[src/rtl/led_scan_ctrl_if.sv]
// Panel-side and pixel-source signals of the LED scan controller.
// The controller sits on the slave modport; whoever drives init/px_ready uses master.
interface led_scan_ctrl_if #(
  parameter int COLS   = 64,
  parameter int ROWS   = 32,
  parameter int PLANES = 4
);
  localparam int CW = (COLS   > 1) ? $clog2(COLS)   : 1;
  localparam int RW = (ROWS   > 1) ? $clog2(ROWS)   : 1;
  localparam int PW = (PLANES > 1) ? $clog2(PLANES) : 1;

  logic          init;
  logic          px_ready;
  logic [RW-1:0] row;
  logic [CW-1:0] col;
  logic [PW-1:0] plane;
  logic [RW-1:0] disp_row;
  logic          px_load;
  logic          px_clk_en;
  logic          latch;
  logic          noe;
  logic          busy;
  logic          frame_done;

  modport slave (
    input  init, px_ready,
    output row, col, plane, disp_row, px_load, px_clk_en, latch, noe, busy, frame_done
  );

  modport master (
    output init, px_ready,
    input  row, col, plane, disp_row, px_load, px_clk_en, latch, noe, busy, frame_done
  );
endinterface

[src/rtl/led_scan_ctrl.sv]
// Binary-code-modulation scan controller for a row-multiplexed LED panel:
// shifts one row/plane of pixels, latches it, then shows it for BASE_DLY<<plane cycles.
//
// state | meaning
// IDLE  | stopped, panel blanked, waiting for init
// FETCH | waiting for px_ready on current col/row/plane; px_load when it arrives
// SHIFT | one panel shift-clock pulse, then next column or latch
// LATCH | latch shifted row into panel, load display row and delay counter
// SHOW  | panel enabled for BASE_DLY<<plane cycles, then advance plane/row
module led_scan_ctrl #(
  parameter int COLS     = 64,
  parameter int ROWS     = 32,
  parameter int PLANES   = 4,
  parameter int BASE_DLY = 16
) (
  input  logic           clk,
  input  logic           rst,
  led_scan_ctrl_if.slave bus
);
  localparam int CW      = (COLS   > 1) ? $clog2(COLS)   : 1;
  localparam int RW      = (ROWS   > 1) ? $clog2(ROWS)   : 1;
  localparam int PW      = (PLANES > 1) ? $clog2(PLANES) : 1;
  localparam int DLY_MAX = BASE_DLY << (PLANES - 1);
  localparam int DW      = $clog2(DLY_MAX + 1);

  localparam logic [2:0] IDLE  = 3'd0;
  localparam logic [2:0] FETCH = 3'd1;
  localparam logic [2:0] SHIFT = 3'd2;
  localparam logic [2:0] LATCH = 3'd3;
  localparam logic [2:0] SHOW  = 3'd4;

  logic [2:0]    state_q, state_d;
  logic [CW-1:0] col_q, col_d;
  logic [RW-1:0] row_q, row_d;
  logic [PW-1:0] plane_q, plane_d;
  logic [RW-1:0] disp_row_q, disp_row_d;
  logic [DW-1:0] dly_q, dly_d;

  logic last_show;
  logic last_plane;
  logic last_row;

  // Terminal count at 1 so SHOW spans exactly the loaded number of cycles.
  assign last_show  = (state_q == SHOW) && (dly_q <= DW'(1));
  assign last_plane = (plane_q == PW'(PLANES - 1));
  assign last_row   = (row_q == RW'(ROWS - 1));

  always_comb begin
    state_d    = state_q;
    col_d      = col_q;
    row_d      = row_q;
    plane_d    = plane_q;
    disp_row_d = disp_row_q;
    dly_d      = dly_q;
    case (state_q)
      IDLE: begin
        if (bus.init) state_d = FETCH;
      end
      FETCH: begin
        if (bus.px_ready) state_d = SHIFT;
      end
      SHIFT: begin
        if (col_q == CW'(COLS - 1)) begin
          col_d   = '0;
          state_d = LATCH;
        end else begin
          col_d   = col_q + CW'(1);
          state_d = FETCH;
        end
      end
      LATCH: begin
        disp_row_d = row_q;
        dly_d      = DW'(BASE_DLY) << plane_q;
        state_d    = SHOW;
      end
      SHOW: begin
        if (last_show) begin
          dly_d = '0;
          if (last_plane) begin
            plane_d = '0;
            row_d   = last_row ? '0 : row_q + RW'(1);
          end else begin
            plane_d = plane_q + PW'(1);
          end
          // init is only consulted here, so dropping it never truncates a plane.
          state_d = bus.init ? FETCH : IDLE;
        end else begin
          dly_d = dly_q - DW'(1);
        end
      end
      default: state_d = IDLE;
    endcase
  end

  always_ff @(posedge clk or negedge rst) begin
    if (!rst) begin
      state_q    <= IDLE;
      col_q      <= '0;
      row_q      <= '0;
      plane_q    <= '0;
      disp_row_q <= '0;
      dly_q      <= '0;
    end else begin
      state_q    <= state_d;
      col_q      <= col_d;
      row_q      <= row_d;
      plane_q    <= plane_d;
      disp_row_q <= disp_row_d;
      dly_q      <= dly_d;
    end
  end

  // All strobes decode from a single state, so they are mutually exclusive by construction.
  assign bus.row        = row_q;
  assign bus.col        = col_q;
  assign bus.plane      = plane_q;
  assign bus.disp_row   = disp_row_q;
  assign bus.px_load    = (state_q == FETCH) && bus.px_ready;
  assign bus.px_clk_en  = (state_q == SHIFT);
  assign bus.latch      = (state_q == LATCH);
  assign bus.noe        = (state_q != SHOW);
  assign bus.busy       = (state_q != IDLE);
  assign bus.frame_done = last_show && last_plane && last_row;

endmodule

[src/flat_wrapper.sv]
// flat-port wrapper written by rule: the top's interface ports become plain ports
module led_scan_ctrl_flat 
#(
  parameter int COLS     = 64,
  parameter int ROWS     = 32,
  parameter int PLANES   = 4,
  parameter int BASE_DLY = 16
)
  (clk, rst, bus_init, bus_px_ready, bus_row, bus_col, bus_plane, bus_disp_row, bus_px_load, bus_px_clk_en, bus_latch, bus_noe, bus_busy, bus_frame_done);
  led_scan_ctrl_if #(.COLS(COLS), .ROWS(ROWS), .PLANES(PLANES)) bus_i ();
  input  logic clk;
  input  logic rst;
  input wire logic [$bits(bus_i.init)-1:0] bus_init;
  input wire logic [$bits(bus_i.px_ready)-1:0] bus_px_ready;
  output wire logic [$bits(bus_i.row)-1:0] bus_row;
  output wire logic [$bits(bus_i.col)-1:0] bus_col;
  output wire logic [$bits(bus_i.plane)-1:0] bus_plane;
  output wire logic [$bits(bus_i.disp_row)-1:0] bus_disp_row;
  output wire logic [$bits(bus_i.px_load)-1:0] bus_px_load;
  output wire logic [$bits(bus_i.px_clk_en)-1:0] bus_px_clk_en;
  output wire logic [$bits(bus_i.latch)-1:0] bus_latch;
  output wire logic [$bits(bus_i.noe)-1:0] bus_noe;
  output wire logic [$bits(bus_i.busy)-1:0] bus_busy;
  output wire logic [$bits(bus_i.frame_done)-1:0] bus_frame_done;
  assign bus_i.init = bus_init;
  assign bus_i.px_ready = bus_px_ready;
  assign bus_row = bus_i.row;
  assign bus_col = bus_i.col;
  assign bus_plane = bus_i.plane;
  assign bus_disp_row = bus_i.disp_row;
  assign bus_px_load = bus_i.px_load;
  assign bus_px_clk_en = bus_i.px_clk_en;
  assign bus_latch = bus_i.latch;
  assign bus_noe = bus_i.noe;
  assign bus_busy = bus_i.busy;
  assign bus_frame_done = bus_i.frame_done;
  led_scan_ctrl #(.COLS(COLS), .ROWS(ROWS), .PLANES(PLANES), .BASE_DLY(BASE_DLY)) u_core (.clk(clk), .rst(rst), .bus(bus_i));
endmodule
[config.mk]
export PLATFORM = asap7
export DESIGN_NAME = led_scan_ctrl_flat
export DESIGN_NICKNAME = d
export VERILOG_FILES = /design/src/rtl/led_scan_ctrl_if.sv /design/src/rtl/led_scan_ctrl.sv /design/src/flat_wrapper.sv
export SDC_FILE = /design/constraint.sdc
export NUM_CORES = 1
export LEC_CHECK = 0
export BUFFER_PORTS_ARGS = -buffer_cell BUFx2_ASAP7_75t_R
export CAP_MARGIN = 20
export CORE_UTILIZATION = 55
export CORNER = TC
export CTS_CLUSTER_SIZE = 8
export DETAILED_ROUTE_END_ITERATION = 16
export PLACE_DENSITY_LB_ADDON = 0.08
export SYNTH_ARGS = -nofsm -noshare
export SYNTH_HDL_FRONTEND = slang
export SYNTH_SLANG_ARGS = --single-unit
[constraint.sdc]
# times in ps, capacitances in fF
create_clock -name clk -period 356 [get_ports clk]
set_input_delay 53.4 -clock clk [delete_from_list [all_inputs] [get_ports clk]]
set_output_delay 53.4 -clock clk [all_outputs]
set_load 0.5 [all_outputs]
* Word level (Yosys, flattened, before mapping) *
Index checks and enable logic that the tools add are counted.
W data, S select, Z words.

storage, ports and cells
  word-level logic and storage cells = 44
  register bits after elaboration = 29
  output and inout bits = 24
  bits of input ports = 4

operators by class
  add/sub/neg operators = 4
  mux-type cells = 11
  shift-type cells = 1
  reduce and logical (&&, ||, !) cells = 10
  magnitude comparators = 1
  equality and inequality tests = 11

operator list
  kind                   number
  $pmux W8 S2            1
  $pmux W3 S5            1
  $mux W3                3
  $le A8 B1 Y1 const B   1
  $mux W8                1
  $shl A5 B2 Y8 const A  1
  $sub A8 B1 Y8 const B  1
  $add A6 B1 Y6 const B  1
  $eq A3 B2 Y1 const B   2
  $eq A6 B6 Y1 const B   1
  $mux W6                1
  $reduce_and A3 Y1      2
  $add A5 B1 Y5 const B  1
  $eq A5 B5 Y1 const B   1
  $mux W5                1
  $logic_and A1 B1 Y1    4
  $mux W2                2
  $ne A2 B2 Y1 const B   2
  $eq A3 B1 Y1 const B   1
  $eq A3 B3 Y1 const B   1
  $logic_not A3 Y1       1
  $ne A3 B3 Y1 const B   1
  $reduce_bool A3 Y1     1
  $add A2 B1 Y2 const B  1
  other kinds (5)        5

* Logic depth before layout (Yosys ltp) *
Gate-level depths: netlist of the first run.

  depth after elaboration = 4
  gate-level depth with buffers = 7
  depth with buffers taken out = 5

* Least setup slack after synthesis of the first run *
Ideal clock, no wire load.

  path type = reg2out
  start point = register u_core.dly_q[3]
  end point = output bus_frame_done
  slack = 98.6 ps
  data arrival time = 204.0 ps
  required time = 302.6 ps
  path buffers = 0
  cell stages (with the launch flop) = 5
  path through = DFFASRHQNx1 AND3x4 NAND2x1 OR5x1 NOR2x1

on the way
  longest elaborated chain between the ends = 4

ends and longest elaborated chain
  item                               RTL line              text
  start, declared                    led_scan_ctrl.sv:37   logic [DW-1:0] dly_q, dly_d;
  start signal, assigned             led_scan_ctrl.sv:109  dly_q <= dly_d;
  $le A8 B1 Y1                       led_scan_ctrl.sv:44   assign last_show = (state_q == SHOW) && (dly_q <= DW'(1));
  $logic_and A1 B1 Y1                led_scan_ctrl.sv:44
  $logic_and A1 B1 Y1 (2 in series)  led_scan_ctrl.sv:123  assign bus.frame_done = last_show && last_plane && last_row;
  end, declared                      flat_wrapper.sv:24    output wire logic [$bits(bus_i.frame_done)-1:0] bus_frame_done;

No other way between the ends.

* Worst setup path in the final report of the first run *
  start point = register u_core.dly_q[1]
  end point = output bus_frame_done

The elaborated chain is that of the path after synthesis.

==> flow_metrics.tcl, run 1 <==
set metrics [dict create \
    rsz0062_at_grt "no" \
    fin_tns_setup_ps 0 \
    yosys_register_bits 29 \
    p_sw_share_pct 37.2 \
    maxSlewViolCount 0 \
    floorplan.die_area_um2 69.4 \
    maxCapViolCount 0 \
    grtUsagem2_pct 14.4 \
    synth_warnings 1 \
    place_congestion 0.502 \
    drt_iter0_drc 21 \
    synthTopCellsByArea "DFFASRHQNx1, INVx1, XNOR2x2" \
    area_growth_pct 24.3 \
    place_hpwl_um 291 \
    r2r-start "u_core.dly_q[1]" \
    detail_route.wl_per_cell_um 1.46 \
    fin_worst_skew_ps 4.31 \
    die_w_um 8.33 \
    portBuffers 27 \
    p_switching_mw 0.168 \
    grt_max_degree 30 \
    core_um2 38.9 \
    power_leakage_nw 18.9 \
    grt_util_m3_pct 14.9 \
    totalWireLength_um 382 \
    initial_utilization_pct 56.7 \
    vdd_drop_max_mv 5.11 \
    ant_nets 0 \
    pwr-share-clk_pct 16.4 \
    route.vias.total 1507 \
    min_period_over_period_pct 96.2 \
    multiInputGateArea_um2 9.13 \
    cts_buffers 5 \
    cts_root_buf "BUFx2" \
    p_comb_share_pct 47.5 \
    final_area_um2 27.4 \
    htree_levels 2 \
    drc_errors 0 \
    outcome "completed" \
    insertion_delay_ps 51 \
    power_density_nw_per_um2 16500 \
    grt_pass1_wl_um 624 \
    cp_data_required_time_ps 303 \
    dr.pass1.iters 3 \
    critPathLaunchType "register" \
    fin_crit_ps 343 \
    diodes 0 \
    post_cts_resized 0 \
    worstSetupEndpointType "output port" \
    path_clk_slew_ps 29 \
    cp_max_fo 8 \
    grt_pass1_vias 1486 \
    tritoncts "built" \
    io_pins 28 \
    dieHeight_um 8.33 \
    synth_top_area_share_pct 49.9 \
    via_per_inst 5.77 \
    seq_power_share_pct 36.1 \
    gr-max-usage-layer "M3" \
    yosys.cell_types.count 30 \
    area.sequential_um2 11.0 \
    syn_area_um2 22.0 \
    worst_pin_slew_ps 123 \
    num-nets-final 218 \
    clock.fmax_ghz 2.92 \
    setup_viol 0 \
    placed_area_um2 26.2 \
    crit_type "reg2out" \
    use_m4_pct 3.21 \
    fp-row-count 23 \
    hold_viol_final 0 \
    drive_above_1_share_pct 34.0 \
    postSynthAreaPerCell_um2 0.145 \
    worst_slack_ps 13.4 \
    fillCellCount 225 \
    grt_use_total_pct 7.24 \
    hold_class "in2async" \
    synth_top_cell_by_area "DFFASRHQNx1" \
    ys_seq_area_share_pct 49.9 \
    cp.arrival_ps 289 \
    holdWs_ps 18.9 \
    place_ws_ps 61.2 \
    p_int_mw 0.284 \
    relSlewSlack_pct 61.7 \
    overflow 0 \
    cts_sinks 29 \
    clock_path_buffers 2 \
    crit_start "u_core.dly_q[1]" \
    netlist_instances 152 \
    postCtsHoldBufs 0 \
]
## flip-flops by register name (all words and copies together) (netlist names)
register             count
u_core.state_q           3
u_core.dly_q             8
u_core.bus.col           6
u_core.bus.row           5
u_core.bus.disp_row      5
u_core.bus.plane         2
## synth_stat cells, drive strengths merged
cell type and n:
INV 32, DFFASRHQN 29, NAND2 9, XNOR2 9
AND2 8, AO21 8, AND3 7, OA21 6
OAI21 6, OR3 6, BUF 5, NOR2 4
OR2 4, AO32 3, OR4 3, AND4 2
AOI21 2, OA211 2, OR5 2, AO221 1
AO33 1, AOI211 1, AOI22 1, TIEHI 1
## power by group through the flow
stage / Sequential (mW) / Combinational (mW) / Clock [mW]
floorplan: 0.162 / 0.168 / 0
global placement: 0.169 / 0.200 / 0
detailed placement: 0.170 / 0.202 / 0
CTS: 0.165 / 0.209 / 0.0753
global route: 0.166 / 0.226 / 0.0779
finish: 0.163 / 0.215 / 0.0743
## worst paths after layout
check	end	slack, ps	cells past startpoint
max in group asynchronous	u_core.dly_q[6]	309	1
min	u_core.dly_q[2]	19	1
min reg2reg	u_core.state_q[1]	55	1
min in group clk	u_core.state_q[1]	37	4
max	bus_frame_done	13	5
max reg2reg	u_core.dly_q[5]	82	5
## cell families after synthesis
logic type | after synthesis | synth area share, %
flops | 29 | 49.9
other cells | 1 | 0.198
buf+inv | 37 | 8.53
xor+xnor | 9 | 6.61
compound gates | 31 | 15.7
simple gates | 45 | 19.0
## worst max-delay path, cell delays in order (launching register included)
cell	delay, ps
DFFASRHQNx1	73
AND4x2	44
NAND2x1	27
OR5x1	61
NOR2x1	13
BUFx2	19
## placed cells by master (no fill, tap or decap)
cell type / Yosys / layout
DFFASRHQNx1: 29 / 29
OR3x1: 6 / 6
OR5x1: 2 / 2
INVx1: 32 / 32
XNOR2x2: 8 / 8
BUFx2: 3 / 32
AO221x2: 1 / 1
OR2x2: 4 / 4
AOI22x1: 1 / 1
INVx4: 0 / 1
AND3x1: 6 / 6
AOI211x1: 1 / 1
NOR2x1: 4 / 4
OA21x2: 6 / 6
XNOR2x1: 1 / 1
AND3x4: 1 / 1
AOI21x1: 2 / 2
AO21x2: 1 / 1
BUFx3: 0 / 5
OR4x1: 3 / 3
NAND2x1: 9 / 9
OAI21x1: 6 / 6
AO21x1: 7 / 7
BUFx10: 0 / 2
AND4x2: 1 / 1
AND4x1: 1 / 1
AND2x2: 8 / 8
TIEHIx1: 1 / 29
AO33x2: 1 / 1
AO32x1: 3 / 3
OA211x2: 2 / 2
## stage by stage
stage | total power [mW] | utilization [%] | instances
2_1_floorplan | 0.330 | - | 180
3_3_place_gp | 0.368 | 67.3 | 249
3_5_place_dp | 0.373 | 67.3 | 249
4_1_cts | 0.449 | 69.8 | 258
5_1_grt | 0.470 | 70.4 | 261
6_report | 0.452 | 70.4 | 261
## metal layers
| metal | share of wire, % | routed length [um] |
|---|---|---|
| M2 | 36 | 136 |
| M7 | 0 | 0 |
| M3 | 52 | 198 |
| M4 | 8.1 | 31 |
| M5 | 3.9 | 15 |
| M6 | 0 | 0 |
## repair_timing
| item | in CTS | in global routing |
|---|---|---|
| setup buffers | 1 | 3 |
| pin swaps | 0 | 0 |
| setup endpoints to repair | 1 | 1 |
## area by class of cell
type                    count  area share (%)
clock buffers               7            2.82
multi-input cells          85            33.3
repair buffers             32            8.78
tie cells                  29            4.63
clock inverters             1           0.319
inverters                  32            5.11
well taps                  46            4.90
flip-flops and latches     29            40.1
No activity file was read; power rests on OpenSTA's default activity.
==> run 2, diff against run 1 <==
--- a/config.mk
+++ b/config.mk
@@ -11,6 +11,7 @@
 export CORNER = TC
 export CTS_CLUSTER_SIZE = 8
 export DETAILED_ROUTE_END_ITERATION = 16
+export GPL_TIMING_DRIVEN = 0
 export PLACE_DENSITY_LB_ADDON = 0.08
 export SYNTH_ARGS = -nofsm -noshare
 export SYNTH_HDL_FRONTEND = slang
==> run 2 against run 1 <==
Clock skew rose by 0.093 ps. Clock-buffer cell count did not move. Non-clock buffer count rose by 4. Wire length rose by 0.26%. Sequential power barely moved. Largest cell class unchanged. Largest power group unchanged.
==> flow_metrics.tcl, run 2 (synthesis results as in run 1) <==
set metrics [dict create \
    worst_pin_slew_ps 126 \
    regMostFlops "u_core.dly_q" \
    rsz0062_at_grt "no" \
    final_common_cell "BUFx2" \
    portBuffers 27 \
    io_pins 28 \
    power_leakage_nw 19.2 \
    ant_nets 0 \
    rr_worst_depth 5 \
    cts_buffers 5 \
    grt_pass1_wl_um 606 \
    cp_data_required_time_ps 303 \
    num-nets-final 222 \
    clock.fmax_ghz 2.91 \
    area_growth_pct 24.9 \
    detail_route.wl_per_cell_um 1.45 \
    drt_iter0_drc 14 \
    final_util_pct 70.8 \
    fin_crit_ps 344 \
    cts_sinks 29 \
    grt_use_total_pct 7.09 \
    floorplan.die_area_um2 69.4 \
    rr_endpoint "u_core.dly_q[5]" \
    cp_max_fo 8 \
    dieHeight_um 8.33 \
    setup_viol 0 \
    grt_max_degree 30 \
    postCtsHoldBufs 0 \
    tritoncts "built" \
    core_um2 38.9 \
    worstSetupEndpointType "output port" \
    crit_type "reg2out" \
    die_w_um 8.33 \
    route.vias.total 1534 \
    outcome "completed" \
    multiInputGateArea_um2 9.13 \
    relSlewSlack_pct 60.6 \
    maxCapViolCount 0 \
    diodes 0 \
    grt_pass1_vias 1417 \
    final_cell_mix "BUFx2, INVx1, DFFASRHQNx1, TIEHIx1, NAND2x1" \
    area.sequential_um2 11.0 \
    drive_above_1_share_pct 34.9 \
    min_period_over_period_pct 96.5 \
    fp-row-count 23 \
    hold_class "in2async" \
    totalWireLength_um 383 \
    hold_viol_final 0 \
    overflow 0 \
    drc_errors 0 \
    fillCellCount 222 \
    fin_tns_setup_ps 0 \
    r2r-start "u_core.dly_q[3]" \
    largest_reg_flops 8 \
    clock_path_buffers 2 \
    initial_utilization_pct 56.7 \
    insertion_delay_ps 49 \
    cp.arrival_ps 290 \
    vdd_drop_max_mv 4.86 \
    place_hpwl_um 292 \
    cts_root_buf "BUFx2" \
    maxSlewViolCount 0 \
    reg2reg_slack_ps 80 \
    path_clk_slew_ps 27 \
    dr.pass1.iters 2 \
    via_per_inst 5.81 \
    critPathLaunchType "register" \
    fin_worst_skew_ps 4.40 \
    htree_levels 2 \
    power_density_nw_per_um2 16100 \
    place_congestion 0.489 \
]
-- run 2: cell types whose count changed in the layout (fill, tap and decap cells not counted) --
cell | before | now
BUFx4f | 0 | 1
BUFx10 | 2 | 0
BUFx8 | 0 | 1
BUFx6f | 0 | 1
BUFx2 | 32 | 36
INVx4 | 1 | 0
BUFx3 | 5 | 4
-- run 2: metrics by stage --
| stage | setup WS (ps) | cells | instance area, um^2 | total power, mW | hold WS [ps] |
|---|---|---|---|---|---|
| 6_report | 12.5 | 264 | 27.5 | 0.445 | 21.1 |
| 5_1_grt | 0.283 | 264 | 27.5 | 0.462 | 20.2 |
| 4_1_cts | 1.78 | 260 | 27.2 | 0.438 | 21.8 |
| 3_5_place_dp | 59.9 | 253 | 26.6 | 0.382 | 57.1 |
| 3_3_place_gp | 59.8 | 253 | 26.6 | 0.376 | 56.6 |
| 2_1_floorplan | 98.6 | 180 | 23.3 | 0.330 | 32.2 |
-- run 2: how the worst max path moves through the flow --
stage	startpoint	to	slack [ps]	cells past startpoint
6_report	u_core.dly_q[3]	bus_frame_done	12	5
5_1_grt	u_core.state_q[0]	bus_latch	0.3	5
3_5_place_dp	u_core.state_q[2]	bus_latch	60	5
2_1_floorplan	u_core.dly_q[3]	bus_frame_done	99	4
3_3_place_gp	u_core.state_q[2]	bus_latch	60	5
4_1_cts	u_core.state_q[2]	bus_latch	2	5
-- run 2: what timing repair did --
item	in CTS	in global routing
setup buffers	0	4
endpoints found under the setup margin	0	2
hold endpoints to repair	0	0
resized for setup	0	0
-- run 2: power breakdown --
part	leakage, nW	switching [mW]	internal (mW)
logic	13.9	0.106	0.120
registers	4.64	0.0300	0.132
clock network	0.648	0.0304	0.0264
total	19.2	0.166	0.278
-- run 2: final cells by class --
class                   instances  share of cell area, %
flip-flops and latches         29                   39.9
plain buffers                   5                   1.75
inverters                      32                   5.08
repair buffers                 31                   8.42
tie cells                      29                   4.61
multi-input cells              85                   33.1
well taps                      46                   4.87
clock buffers                   7                   2.22
-- run 2: per-layer routing --
layer	vias up	GRT usage, %	wire, um
M4	19	3.51	40
M5	0	2.80	14
M2	834	13.5	133
M1	592	-	-
M6	0	0	0
M3	89	15.0	196
M7	-	0	0
-- run 2: worst max-delay path, stage by stage (launching register included) --
cell         delay [ps]
DFFASRHQNx1          78
AND3x4               40
NAND2x1              28
OR5x1                60
NOR2x1               13
BUFx2                19
==> run 3, diff against run 2 <==
--- a/config.mk
+++ b/config.mk
@@ -13,6 +13,7 @@
 export DETAILED_ROUTE_END_ITERATION = 16
 export GPL_TIMING_DRIVEN = 0
 export PLACE_DENSITY_LB_ADDON = 0.08
+export REMOVE_ABC_BUFFERS = 1
 export SYNTH_ARGS = -nofsm -noshare
 export SYNTH_HDL_FRONTEND = slang
 export SYNTH_SLANG_ARGS = --single-unit
==> run 3 against run 2 <==
Wire length fell by 1.6%. Flip-flop and latch count did not move. Critical path type unchanged. Worst hold slack improved by 1.0 ps. Sequential power barely moved.
==> flow_metrics.tcl, run 3 (synthesis results as in run 1) <==
set metrics [dict create \
    crit_type "reg2out" \
    grt_pass1_wl_um 622 \
    area_growth_pct 23.6 \
    hold_class "in2async" \
    placedCellCount 248 \
    grt_max_degree 30 \
    drt-m2-wl_um 140 \
    drc_errors 0 \
    instances_no_fill 261 \
    floorplan.die_area_um2 69.4 \
    relSlewSlack_pct 60.8 \
    cp_max_fo 15 \
    diodes 0 \
    tritoncts "built" \
    initial_utilization_pct 56.7 \
    fp-row-count 23 \
    cts_sinks 29 \
    largest_reg_flops 8 \
    worst_pin_slew_ps 126 \
    num-nets-final 219 \
    wl_m3_um 189 \
    critPathLaunchType "register" \
    final_cell_mix "BUFx2, INVx1, DFFASRHQNx1, TIEHIx1, NAND2x1" \
    setup_viol 0 \
    overflow 0 \
    htree_levels 2 \
    seq_power_share_pct 37.3 \
    totalWireLength_um 377 \
    postCtsHoldBufs 0 \
    dieHeight_um 8.33 \
    detail_route.wl_per_cell_um 1.44 \
    clock.fmax_ghz 2.93 \
    worstSetupEndpointType "output port" \
    fin_crit_ps 341 \
    power_density_nw_per_um2 16100 \
    maxCapViolCount 0 \
    hold_viol_final 0 \
    fin_worst_skew_ps 4.02 \
    cp.arrival_ps 288 \
    fin_tns_setup_ps 0 \
    final_common_cell "BUFx2" \
    outcome "completed" \
    portBuffers 27 \
    die_w_um 8.33 \
    grt_pass1_vias 1440 \
    wl_m4_um 34 \
    rsz0062_at_grt "no" \
    drt_iter0_drc 28 \
    clock_path_buffers 2 \
    place_hpwl_um 278 \
    io_pins 28 \
    regMostFlops "u_core.dly_q" \
    cts_buffers 5 \
    power_leakage_nw 18.6 \
    min_period_over_period_pct 95.8 \
    insertion_delay_ps 49 \
    dr.pass1.iters 2 \
    path_clk_slew_ps 26 \
    maxSlewViolCount 0 \
    p_switching_mw 0.165 \
    holdWs_ps 22.2 \
    grt_use_total_pct 7.13 \
    p_int_mw 0.274 \
    place_congestion 0.488 \
    cts_root_buf "BUFx2" \
    via_per_inst 5.96 \
    p_sw_share_pct 37.5 \
    vdd_drop_max_mv 5.27 \
    pwr-share-clk_pct 12.9 \
    core_um2 38.9 \
    ant_nets 0 \
    route.vias.total 1555 \
    cp_data_required_time_ps 303 \
    drive_above_1_share_pct 34.4 \
    p_comb_share_pct 49.9 \
]
==> run 3: cell count changes in the layout (fill, tap and decap cells not counted), sizes merged <==
cell,previous run,this run
BUF,43,40
==> run 3: stage by stage <==
step / util (%) / worst slack (ps) / power (mW) / cell area, um^2
after floorplan: - / 94.7 / 0.321 / 22.8
after global placement: 67.1 / 60.3 / 0.367 / 26.1
after detailed placement: 67.1 / 58.0 / 0.372 / 26.1
after CTS: 68.7 / 4.87 / 0.428 / 26.7
after global routing: 70.1 / 2.49 / 0.456 / 27.3
final: 70.1 / 15.1 / 0.439 / 27.3
==> run 3: path summary, 6_finish.rpt <==
kind | startpoint | endpoint | slack, ps | depth (start not counted)
setup / recovery | u_core.state_q[1] | bus_frame_done | 15 | 5
hold / removal | rst | u_core.dly_q[2] | 22 | 1
setup reg to reg | u_core.state_q[0] | u_core.state_q[1] | 81 | 6
hold reg to reg | u_core.bus.col[5] | u_core.state_q[1] | 56 | 1
max in group asynchronous | rst | u_core.bus.disp_row[2] | 305 | 1
min in group clk | bus_px_ready | u_core.state_q[1] | 41 | 4
==> run 3: worst max-delay path, cell delays in order (launching register included) <==
cell and delay [ps]:
DFFASRHQNx1 79, NAND2x1 18, OR2x2 47, OR5x1 60, NOR2x1 13, BUFx2 19
==> run 3: layer usage <==
layer  vias up  share of wire [%]  track usage [%]
M2         862                 37             15.3
M4          18                9.0             3.39
M6           0                  0                0
M7           -                  0                0
M3          89                 50             13.9
M5           0                3.4             2.54
M1         586                  -                -
==> run 3: repair_timing <==
item	CTS	global route
setup buffers	0	6
gates resized for setup	1	0
endpoints found under the setup margin	1	1
cloned	0	0
==> run 3: layout make-up <==
cell class,instances,area [um^2]
clock buffer,7,0.612
fill,225,11.6
inverter,32,1.41
multi-input combinational,85,9.13
sequential,29,11.0
tap,46,1.34
tie,29,1.27
timing repair buffer,33,2.49
==> run 3: power groups by stage <==
stage / logic, mW / registers, mW / clock network [mW]
after floorplan: 0.156 / 0.165 / 0
after global placement: 0.199 / 0.169 / 0
after detailed placement: 0.202 / 0.170 / 0
after CTS: 0.203 / 0.167 / 0.0573
after global routing: 0.230 / 0.166 / 0.0603
final: 0.219 / 0.164 / 0.0565
